===== src/rtl/mac_header_parser.sv =====
// Ingress MAC header parser: captures DA/SA from the first 12 frame bytes and
// raises a held request (addresses, learn/broadcast flags, port) to the address table.
module mac_header_parser #(
    parameter int NUM_PORTS = 8,
    parameter int PORT_ID   = 0,
    localparam int P        = (NUM_PORTS > 1) ? $clog2(NUM_PORTS) : 1
) (
    input  logic         clk,
    input  logic         reset,
    input  logic [7:0]   rx_data_i,
    input  logic         rx_valid_i,
    input  logic         rx_sop_i,
    input  logic         rx_eop_i,
    output logic         req_valid_o,
    input  logic         req_ready_i,
    output logic [47:0]  mac_addr_read_o,
    output logic [47:0]  mac_addr_learn_o,
    output logic         learn_en_o,
    output logic         bcast_o,
    output logic [P-1:0] port_num_o,
    output logic         runt_o,
    output logic         drop_o
);

    typedef enum logic [2:0] {
        S_IDLE, S_DST, S_SRC, S_WAIT, S_PAYLOAD, S_DROP
    } state_t;

    state_t      r_state;
    logic [3:0]  r_cnt;
    logic [47:0] r_da_cap;
    logic [47:0] r_sa_cap;
    logic        r_req_valid;
    logic [47:0] r_mac_read;
    logic [47:0] r_mac_learn;
    logic        r_learn;
    logic        r_bcast;
    logic        r_runt;
    logic        r_drop;

    state_t      w_state_nxt;
    logic [3:0]  w_cnt_nxt;
    logic [47:0] w_da_nxt;
    logic [47:0] w_sa_nxt;
    logic        w_runt;
    logic        w_drop;
    logic        w_hdr_done;
    logic        w_accept;
    logic        w_pend;

    assign w_accept = r_req_valid & req_ready_i;
    // A request accepted this very cycle does not block a new sop.
    assign w_pend   = r_req_valid & ~req_ready_i;

    always_comb begin
        w_state_nxt = r_state;
        w_cnt_nxt   = r_cnt;
        w_da_nxt    = r_da_cap;
        w_sa_nxt    = r_sa_cap;
        w_runt      = 1'b0;
        w_drop      = 1'b0;
        w_hdr_done  = 1'b0;
        if (rx_valid_i) begin
            if (rx_sop_i && r_state != S_DROP) begin
                if (w_pend) begin
                    w_drop      = 1'b1;
                    w_state_nxt = rx_eop_i ? S_IDLE : S_DROP;
                end else begin
                    w_cnt_nxt = 4'd0;
                    w_da_nxt  = {40'd0, rx_data_i};
                    if (rx_eop_i) begin
                        w_runt      = 1'b1;
                        w_state_nxt = S_IDLE;
                    end else begin
                        w_state_nxt = S_DST;
                    end
                end
            end else begin
                case (r_state)
                    S_DST: begin
                        w_da_nxt  = {r_da_cap[39:0], rx_data_i};
                        w_cnt_nxt = r_cnt + 4'd1;
                        if (rx_eop_i) begin
                            w_runt      = 1'b1;
                            w_state_nxt = S_IDLE;
                        end else if (r_cnt == 4'd4) begin
                            w_state_nxt = S_SRC;
                        end
                    end
                    S_SRC: begin
                        w_sa_nxt  = {r_sa_cap[39:0], rx_data_i};
                        w_cnt_nxt = r_cnt + 4'd1;
                        if (r_cnt == 4'd10) begin
                            w_hdr_done  = 1'b1;
                            w_state_nxt = rx_eop_i ? S_IDLE : S_WAIT;
                        end else if (rx_eop_i) begin
                            w_runt      = 1'b1;
                            w_state_nxt = S_IDLE;
                        end
                    end
                    S_WAIT: begin
                        if (rx_eop_i)     w_state_nxt = S_IDLE;
                        else if (!w_pend) w_state_nxt = S_PAYLOAD;
                    end
                    S_PAYLOAD, S_DROP: begin
                        if (rx_eop_i) w_state_nxt = S_IDLE;
                    end
                    default: ;
                endcase
            end
        end
    end

    always_ff @(posedge clk or negedge reset) begin
        if (!reset) begin
            r_state  <= S_IDLE;
            r_cnt    <= 4'd0;
            r_da_cap <= 48'd0;
            r_sa_cap <= 48'd0;
            r_runt   <= 1'b0;
            r_drop   <= 1'b0;
        end else begin
            r_state  <= w_state_nxt;
            r_cnt    <= w_cnt_nxt;
            r_da_cap <= w_da_nxt;
            r_sa_cap <= w_sa_nxt;
            r_runt   <= w_runt;
            r_drop   <= w_drop;
        end
    end

    // Request outputs are held until the handshake, then cleared to zero.
    always_ff @(posedge clk or negedge reset) begin
        if (!reset) begin
            r_req_valid <= 1'b0;
            r_mac_read  <= 48'd0;
            r_mac_learn <= 48'd0;
            r_learn     <= 1'b0;
            r_bcast     <= 1'b0;
        end else if (w_hdr_done) begin
            r_req_valid <= 1'b1;
            r_mac_read  <= r_da_cap;
            r_mac_learn <= w_sa_nxt;
            r_learn     <= ~w_sa_nxt[40] & (|w_sa_nxt);
            r_bcast     <= &r_da_cap;
        end else if (w_accept) begin
            r_req_valid <= 1'b0;
            r_mac_read  <= 48'd0;
            r_mac_learn <= 48'd0;
            r_learn     <= 1'b0;
            r_bcast     <= 1'b0;
        end
    end

    assign req_valid_o      = r_req_valid;
    assign mac_addr_read_o  = r_mac_read;
    assign mac_addr_learn_o = r_mac_learn;
    assign learn_en_o       = r_learn;
    assign bcast_o          = r_bcast;
    assign port_num_o       = r_req_valid ? P'(PORT_ID) : '0;
    assign runt_o           = r_runt;
    assign drop_o           = r_drop;

endmodule


===== config.mk =====
export PLATFORM = asap7
export DESIGN_NAME = mac_header_parser
export DESIGN_NICKNAME = d
export VERILOG_FILES = /design/src/rtl/mac_header_parser.sv
export SDC_FILE = /design/constraint.sdc
export NUM_CORES = 1
export LEC_CHECK = 0
export ABC_AREA = 1
export ABC_CLOCK_PERIOD_IN_PS = 430
export BUFFER_PORTS_ARGS = -buffer_cell BUFx2_ASAP7_75t_R
export CAP_MARGIN = 20
export CORE_MARGIN = 1
export CORE_UTILIZATION = 59
export CORNER = TC
export DETAILED_ROUTE_END_ITERATION = 12
export PLACE_DENSITY_LB_ADDON = 0.2
export SLEW_MARGIN = 20
export SYNTH_ARGS = -nofsm -noshare
export SYNTH_HDL_FRONTEND = slang
export SYNTH_SLANG_ARGS = --single-unit

===== constraint.sdc =====
# times in ps, capacitances in fF
create_clock -name clk -period 430 [get_ports clk]
set_clock_uncertainty 20 [all_clocks]
set_input_delay 21.5 -clock clk [delete_from_list [all_inputs] [get_ports clk]]
set_output_delay 21.5 -clock clk [all_outputs]
set_load 2 [all_outputs]

# After elaboration in Yosys (flattened, before gate mapping)
# Cells that the tools add are included.
word_totals:
  ff_bits: 204
  in_bits: 14
  out_inout_bits: 104
  elab_cells: 81
classes:
  addsub: 1
  eq_ne: 11
  n_mux: 41
  n_bitwise: 5
  n_reduce_logical: 12
ops:
  columns: ["operator", "n"]
  rows:
  - ["48-bit 2-to-1 mux", 9]
  - ["48-bit AND reduction", 1]
  - ["48-bit OR reduction", 1]
  - ["3-bit 2-to-1 mux", 9]
  - ["1-bit 2-to-1 mux", 17]
  - ["4-bit 2-to-1 mux", 3]
  - ["3-bit case mux with 4 select lines", 1]
  - ["4-bit != test (second input constant)", 2]
  - ["3-bit by 2-bit equality test with 1-bit output (second input constant)", 2]
  - ["3-bit equality test (second input constant)", 2]
  - ["3-bit AND reduction", 2]
  - ["2-bit nonzero test", 3]
  - ["5-bit nonzero test", 1]
  - ["4-bit by 1-bit adder with 4-bit output (second input constant)", 1]
  - ["4-bit by 3-bit equality test with 1-bit output (second input constant)", 1]
  - ["4-bit equality test (second input constant)", 1]
  - ["4-bit AND reduction", 1]
  - ["2-bit OR reduction", 2]
  - ["1-bit bitwise AND", 3]
  - ["3-bit by 1-bit equality test with 1-bit output (second input constant)", 1]
  - ["3-bit != test (second input constant)", 1]
  - ["2-bit 2-to-1 mux", 1]
  - ["2-bit != test (second input constant)", 1]
  - ["1-bit inverter", 2]
  - ["other kinds (2)", 2]

# Depth between registers and ports, before layout
# Gate-level depths: netlist of the first run.
depth:
  ltp_word: 7
  ltp_mapped: 13
  ltp_nobuf: 12

# Worst setup path before layout of the first run
# No wires, ideal clock.
synth_timing:
  path_kind: "flip-flop to flip-flop"
  startpoint: "reg r_state[1]"
  endpoint: "reg r_da_cap[19]"
  setup_ps: 18.8
  arrival_time_ps: 311.7
  required_ps: 391.2
  path_slack_ps: 79.5
  stages_incl_launch_ff: 10
  n_path_buf: 1
  period_less_slack_ps: 350.5
  cell_sequence: "DFFASRHQNx1 INVx3 OR3x2 NAND2x2 INVx3 AOI21x1 AND2x4 BUFx3 AND3x1 AO21x2"
synth_between:
  elab_chain_cells: 4
  elab_cells_between_ends: 7
  cone_classes: "eq/ne (3); mux (1); reduce/logical (3)"
synth_rtl:
  columns: ["item", "line", "source"]
  rows:
  - ["start: declaration", "29", "state_t r_state;"]
  - ["start signal: assignment", "123", "r_state <= w_state_nxt;"]
  - ["3-bit != test", "64", "if (rx_sop_i && r_state != S_DROP) begin"]
  - ["1-bit logical AND", "64", null]
  - ["2-bit != test (no line) or 2-bit nonzero test (tied branches)", null, null]
  - ["3-bit AND reduction (no line)", null, null]
  - ["end signal: assignment", "125", "r_da_cap <= w_da_nxt;"]
  - ["end: declaration", "31", "logic [47:0] r_da_cap;"]
# Parallel ways exist; a longest one is shown, timed or not.
# A chain may end at the register's enable or synchronous reset.

# Worst setup path after layout of the first run
layout_timing:
  startpoint: "reg r_state[1]"
  endpoint: "reg r_da_cap[44]"
# The elaborated chain is that of the path after synthesis.

==> metrics.csv, run 1 <==
stage,metric,value,unit
status,outcome,finished clean,
routing,wl_per_cell,2.02,um
sta,fmax,2430,MHz
routing,drt-initial-drc-count,318,
placement,placedCellCount,1323,
synth,synth_top_area_cell,DFFASRHQNx1,
global_routing,grt_pass1_wl,4620,um
sta,relSlewSlack,15.4,%
synth,yosysSeqAreaShare,54.3,%
power_and_ir_drop,ir_worst_vdd,3.69,mV
sta,fin_crit_sh,95.6,%
cts,h-tree-depth,1,
synth,syn_area,142,sq um
placement,routabilityCongestion,0.565,
cts,cts_tree,done,
routing,vias_per_cell,6.94,
worst_setup_path,cp.required,496,ps
synth,yosys_register_bits,204,
routing,remaining_drc_errors,0,
floorplan,initial_core_util,59.7,%
power_and_ir_drop,leakage,111,nW
global_routing,grt_pass1_vias,9168,
sta,holdWs,3.26,ps
sta,rsz0062_at_grt,false,
placement,port_buffers,114,
floorplan,die_y,17.5,um
cts,cts_buffer_depth,3,
routing,first_pass_iters,4,
cts,numCtsBuffers,24,
synth,syn_inst,939,
floorplan,row_count,57,
placement,dp_hpwl,1860,um
global_routing,grt_overflow,0,
run,cap_violations,0,
cts,post-cts-setup-buffers,0,
worst_setup_path,arrival,477,ps
synth,ys_warn_count,1,
final_layout,drive_gt1_share,22.1,%
synth,synth_cell_types,35,
final_layout,antennaDiodeCount,0,
power_and_ir_drop,power.density,9120,mW/mm^2
final_layout,finish.net_count,1319,
cts,path_clk_slew,16,ps
synth,synth.avg_cell_area,0.152,sq um
cts,clock_latency,96,ps
synth,synthTopCellsByArea,"DFFASRHQNx1, AO32x1, INVx1",
routing,ant_nets,0,
routing,totalWireLength,2900,um
floorplan,fp.dieW,17.5,um
final_layout,final_cell_mix,"INVx1, DFFASRHQNx1, TIEHIx1, BUFx2, AO32x1",
cts,hold_buffers,70,
global_routing,grt.total_usage,11.5,%
synth,synthArstFlopShare,100,%
global_routing,grt_start_max_net_pins,98,
sta,hold_viol_final,0,
sta,drv_slew,0,
worst_setup_path,cp-end-kind,register,
floorplan,ioPinCount,118,
sta,tightest_slew,271,ps
worst_setup_path,path_class,reg2reg,
sta,tns,0,ps
cts,clock-sinks,204,
final_layout,layout_commonest_cell,INVx1,
floorplan,floorplan.die_area,307,sq um
worst_setup_path,cp-start-kind,register,
cts,cts-root-buf,BUFx4,
synth,synth_top_cell_area_share,54.3,%
min_path,worst_hold_path_type,in2async,
synth,synth_ff_type,DFFASRHQNx1,
sta,period_minus_slack,411,ps
floorplan,coreArea,239,sq um
sta,report.final.setup_viol,0,
routing,num_vias,9972,
final_layout,syn_to_final_growth,19.5,%
worst_setup_path,path_max_fanout,48,
final_layout,stdcell_count,1437,
[critical path, cell delays in order (launching register included)]
cell and delay, ps:
DFFASRHQNx1 82, INVx3 20, OR3x2 42, NAND2x2 20, BUFx2 25, INVx3 9
AOI21x1 19, AND2x4 54, INVx4 55, AO21x2 41
[per-layer routing]
| layer | vias up | wire, um | track usage, % |
|---|---|---|---|
| M7 | - | 0 | 0 |
| M6 | 0 | 0 | 0 |
| M5 | 0 | 113 | 2.83 |
| M4 | 124 | 339 | 2.85 |
| M3 | 718 | 1520 | 24.8 |
| M2 | 5514 | 921 | 25.7 |
| M1 | 3616 | - | - |
[worst paths after layout]
kind | from | endpoint | slack, ps | cells after the start
worst max register to register | r_state[1]$_DFFE_PN0P_ | r_da_cap[44]$_DFFE_PN0P_ | 19 | 9
max in group asynchronous | reset | r_sa_cap[7]$_DFF_PN0_ | 328 | 6
worst min-delay path | reset | mac_addr_read_o[46]$_DFFE_PN0P_ | 3 | 6
worst max-delay path | r_state[1]$_DFFE_PN0P_ | r_da_cap[44]$_DFFE_PN0P_ | 19 | 9
min in group clk | rx_data_i[2] | r_sa_cap[2]$_DFF_PN0_ | 13 | 7
worst min register to register | mac_addr_read_o[25]$_DFFE_PN0P_ | mac_addr_read_o[25]$_DFFE_PN0P_ | 47 | 2
[report_power, final]
part           internal, W  total (W)  switching (W)
registers         0.000533   0.000570      0.0000363
logic             0.000146   0.000488       0.000342
clock network     0.000299   0.000494       0.000195
[stage by stage]
step / power [W] / instance area (sq um) / util (%) / setup WS, ps
after global routing: 0.00160 / 170 / 71.3 / 5.57
after CTS: 0.00155 / 170 / 71.3 / 28.7
after detailed placement: 0.00105 / 158 / 66.3 / 26.1
final: 0.00155 / 170 / 71.3 / 18.8
after floorplan: 0.000996 / 151 / - / 79.5
after global placement: 0.00104 / 158 / 66.3 / 32.5
[cells by family (layout without fill, tap and decap cells)]
family          count (synthesis)  count (layout)  share of synthesized area [%]
compound gates                201             201                           15.7
buf+inv                       279             458                           11.4
flops                         204             204                           54.3
other cells                     2             207                         0.0615
simple gates                  253             253                           18.5
[cell usage after synthesis, drive strengths merged, types with 3 or more instances]
cell / count
INV: 213
DFFASRHQN: 204
AO32: 97
NOR2: 93
BUF: 66
AND3: 56
AO21: 54
NOR3: 49
AOI21: 38
NAND2: 28
AND2: 7
AND4: 7
OAI21: 6
OR3: 6
OR4: 3
[state kept, by name, indices dropped and copies added (netlist names), 3 cells and up]
register and cells:
mac_addr_learn_o 48, mac_addr_read_o 48, r_da_cap 48, r_sa_cap 48, r_cnt 4, r_state 3
[cell type report]
class / instances / area, sq um
sequential: 204 / 77.3
fill: 1218 / 68.4
multi-input combinational: 454 / 48.7
timing repair buffer: 201 / 15.4
inverter: 213 / 9.45
tie: 207 / 9.05
clock buffer: 43 / 6.81
tap: 114 / 3.32
clock inverter: 1 / 0.0729
(Power assumes the default switching activity.)
==> run 2: changes to the inputs <==
CORE_MARGIN = 1.5   (was 1)
RECOVER_POWER = 25   (was not set)
SLEW_MARGIN = not set   (was 20)
==> metrics.csv, run 2 (synthesized netlist as in run 1, its figures left out) <==
stage,metric,value,unit,change
final_layout,final_cell_mix,"INVx1, DFFASRHQNx1, TIEHIx1, BUFx2, AO32x1",,
final_layout,drive_gt1_share,21.8,%,-0.35 points
worst_setup_path,path_max_fanout,48,,unchanged
run,cap_violations,0,,unchanged
min_path,worst_hold_path_type,in2reg,,
routing,wl_per_cell,2.05,um,+1.5%
floorplan,floorplan.die_area,343,sq um,+12%
global_routing,grt_start_max_net_pins,98,,unchanged
cts,clock-sinks,204,,unchanged
worst_setup_path,cp.required,496,ps,about the same
sta,fmax,2510,MHz,+3.1%
power_and_ir_drop,power_frac_comb,32.9,%,+1.4 points
floorplan,row_count,57,,unchanged
min_path,hold_depth,6,,
worst_setup_path,r2r-start,r_state[1]$_DFFE_PN0P_,,
routing,remaining_drc_errors,0,,unchanged
cts,post-cts-setup-buffers,0,,unchanged
worst_setup_path,cp.depth,9,,unchanged
worst_setup_path,endpoint,r_da_cap[35]$_DFFE_PN0P_,,
placement,routabilityCongestion,0.557,,-1.4%
floorplan,ioPinCount,118,,unchanged
worst_setup_path,reg2reg_depth,9,,unchanged
final_layout,syn_to_final_growth,18.3,%,
global_routing,grt_pass1_vias,9129,,-0.43%
power_and_ir_drop,pwr-share-seq,38.8,%,+2.1 points
final_layout,finish.net_count,1319,,unchanged
cts,clock_latency,95,ps,about the same
sta,rsz0062_at_grt,false,,
final_layout,layout_commonest_cell,INVx1,,
worst_setup_path,startpoint,r_state[1]$_DFFE_PN0P_,,
cts,cts_buffer_depth,3,,unchanged
power_and_ir_drop,switchingPower,0.000561,W,-2.0%
sta,hold_viol_final,0,,unchanged
power_and_ir_drop,intPower,0.000909,W,-7.2%
worst_setup_path,cp-start-kind,register,,
floorplan,die_y,18.5,um,+5.7%
worst_setup_path,path_cells,INVx3 > OR3x2 > NAND2x2 > BUFx2 > INVx3 > AOI21x1 > AND2x4 > INVx4 > AO21x2,,
final_layout,antennaDiodeCount,0,,unchanged
sta,relSlewSlack,-7.74,%,-23 points
worst_setup_path,cp-end-kind,register,,
cts,path_clk_slew,15,ps,about the same
sta,drv_slew,58,,+58
global_routing,grt.total_usage,10.2,%,-1.2 points
worst_setup_path,path_buf_inv,4,,unchanged
power_and_ir_drop,p_clk_share,28.3,%,-3.5 points
power_and_ir_drop,power.density,8730,mW/mm^2,-4.3%
status,violations,slew limit,,
sta,tns,0,ps,unchanged
placement,dp_hpwl,1930,um,+3.7%
routing,num_vias,9797,,-1.8%
routing,first_pass_iters,4,,unchanged
final_layout,fin_util,70.6,%,-0.71 points
power_and_ir_drop,ir_worst_vdd,3.58,mV,-3.0%
worst_setup_path,cp_top_family,simple AND/OR/NAND/NOR gates,,
floorplan,fp.dieW,18.5,um,+5.7%
min_path,min_from,rx_eop_i,,
worst_setup_path,reg2reg_setup_slack,31,ps,+12 ps
power_and_ir_drop,leakage,109,nW,-2.1%
global_routing,grt_overflow,0,,unchanged
sta,period_minus_slack,399,ps,-12.3 ps
floorplan,initial_core_util,59.7,%,unchanged
routing,totalWireLength,2930,um,+1.1%
cts,cts_tree,done,,
cts,numCtsBuffers,24,,unchanged
worst_setup_path,path_common_cell,INVx3,,
status,outcome,finished with violations,,
sta,tightest_slew,345,ps,+74.0 ps
worst_setup_path,arrival,465,ps,-13 ps
worst_setup_path,slowest_stage,DFFASRHQNx1,,
power_and_ir_drop,swShare,38.2,%,+1.3 points
cts,h-tree-depth,1,,unchanged
global_routing,grt_pass1_wl,4690,um,+1.4%
sta,report.final.setup_viol,0,,unchanged
sta,fin_crit_sh,92.8,%,-2.9 points
worst_setup_path,rr_endpoint,r_da_cap[35]$_DFFE_PN0P_,,
placement,port_buffers,114,,unchanged
routing,vias_per_cell,6.85,,-1.3%
routing,drt-initial-drc-count,343,,+7.9%
cts,cts-root-buf,BUFx4,,
routing,ant_nets,0,,unchanged
worst_setup_path,slowest_delay,82,ps,about the same
floorplan,coreArea,239,sq um,unchanged
worst_setup_path,path_class,reg2reg,,
run 2: cell types whose count changed in the layout (fill, tap and decap cells not counted):
cell,previous run,this run
BUFx10,6,2
BUFx3,13,8
BUFx8,31,24
INVx3,3,2
BUFx2,188,198
BUFx5,1,0
BUFx6f,2,3
BUFx4,3,4
run 2: worst min path at each step:
stage	end
after CTS	mac_addr_learn_o[46]$_DFFE_PN0P_
final	runt_o$_DFF_PN0_
after global placement	drop_o$_DFF_PN0_
after detailed placement	mac_addr_learn_o[38]$_DFFE_PN0P_
after global routing	r_sa_cap[3]$_DFF_PN0_
after floorplan	bcast_o$_DFFE_PN0P_
run 2: repair_timing:
action                                  CTS  global route
endpoints found under the hold margin   153             0
hold buffers                             72             0
endpoints found under the setup margin    0             0
run 2: metrics by stage:
| stage | instances | instance area, sq um | total power [W] | hold WS (ps) | worst slack [ps] |
|---|---|---|---|---|---|
| 2_1_floorplan | 1144 | 151 | 0.000996 | -19.7 | 79.5 |
| 3_3_place_gp | 1321 | 158 | 0.00104 | 28.6 | 34.7 |
| 3_5_place_dp | 1321 | 158 | 0.00105 | 27.3 | 29.6 |
| 4_1_cts | 1431 | 169 | 0.00147 | 5.81 | 35.6 |
| 5_1_grt | 1431 | 168 | 0.00152 | 7.41 | 17.6 |
| 6_report | 1431 | 168 | 0.00147 | 12.6 | 31.1 |
run 2: area by class of cell:
| type | instances | area [sq um] |
|---|---|---|
| sequential | 204 | 77.3 |
| multi-input combinational | 454 | 48.7 |
| timing repair buffer | 201 | 15.1 |
| tap | 114 | 3.32 |
| tie | 207 | 9.05 |
| fill | 1220 | 70.1 |
| inverter | 213 | 9.45 |
| clock buffer | 38 | 5.44 |
run 2: tightest hold or removal path: stages:
cell and delay, ps:
BUFx2 14, BUFx2 16, BUFx2 16, BUFx2 16, BUFx2 18, OA211x2 23
run 2: power groups by stage:
stage	clock network [W]	logic, W	registers, W
2_1_floorplan	0	0.000420	0.000575
3_3_place_gp	0	0.000462	0.000577
3_5_place_dp	0	0.000468	0.000580
4_1_cts	0.000419	0.000483	0.000570
5_1_grt	0.000438	0.000509	0.000574
6_report	0.000417	0.000484	0.000570
run 2: per-layer routing:
layer / wire length, um / vias to the layer above / track usage [%]
M4: 337 / 100 / 2.66
M6: 0 / 0 / 0
M7: 0 / - / 0
M3: 1540 / 713 / 22.2
M1: - / 3610 / -
M5: 100 / 0 / 2.00
M2: 949 / 5374 / 22.9
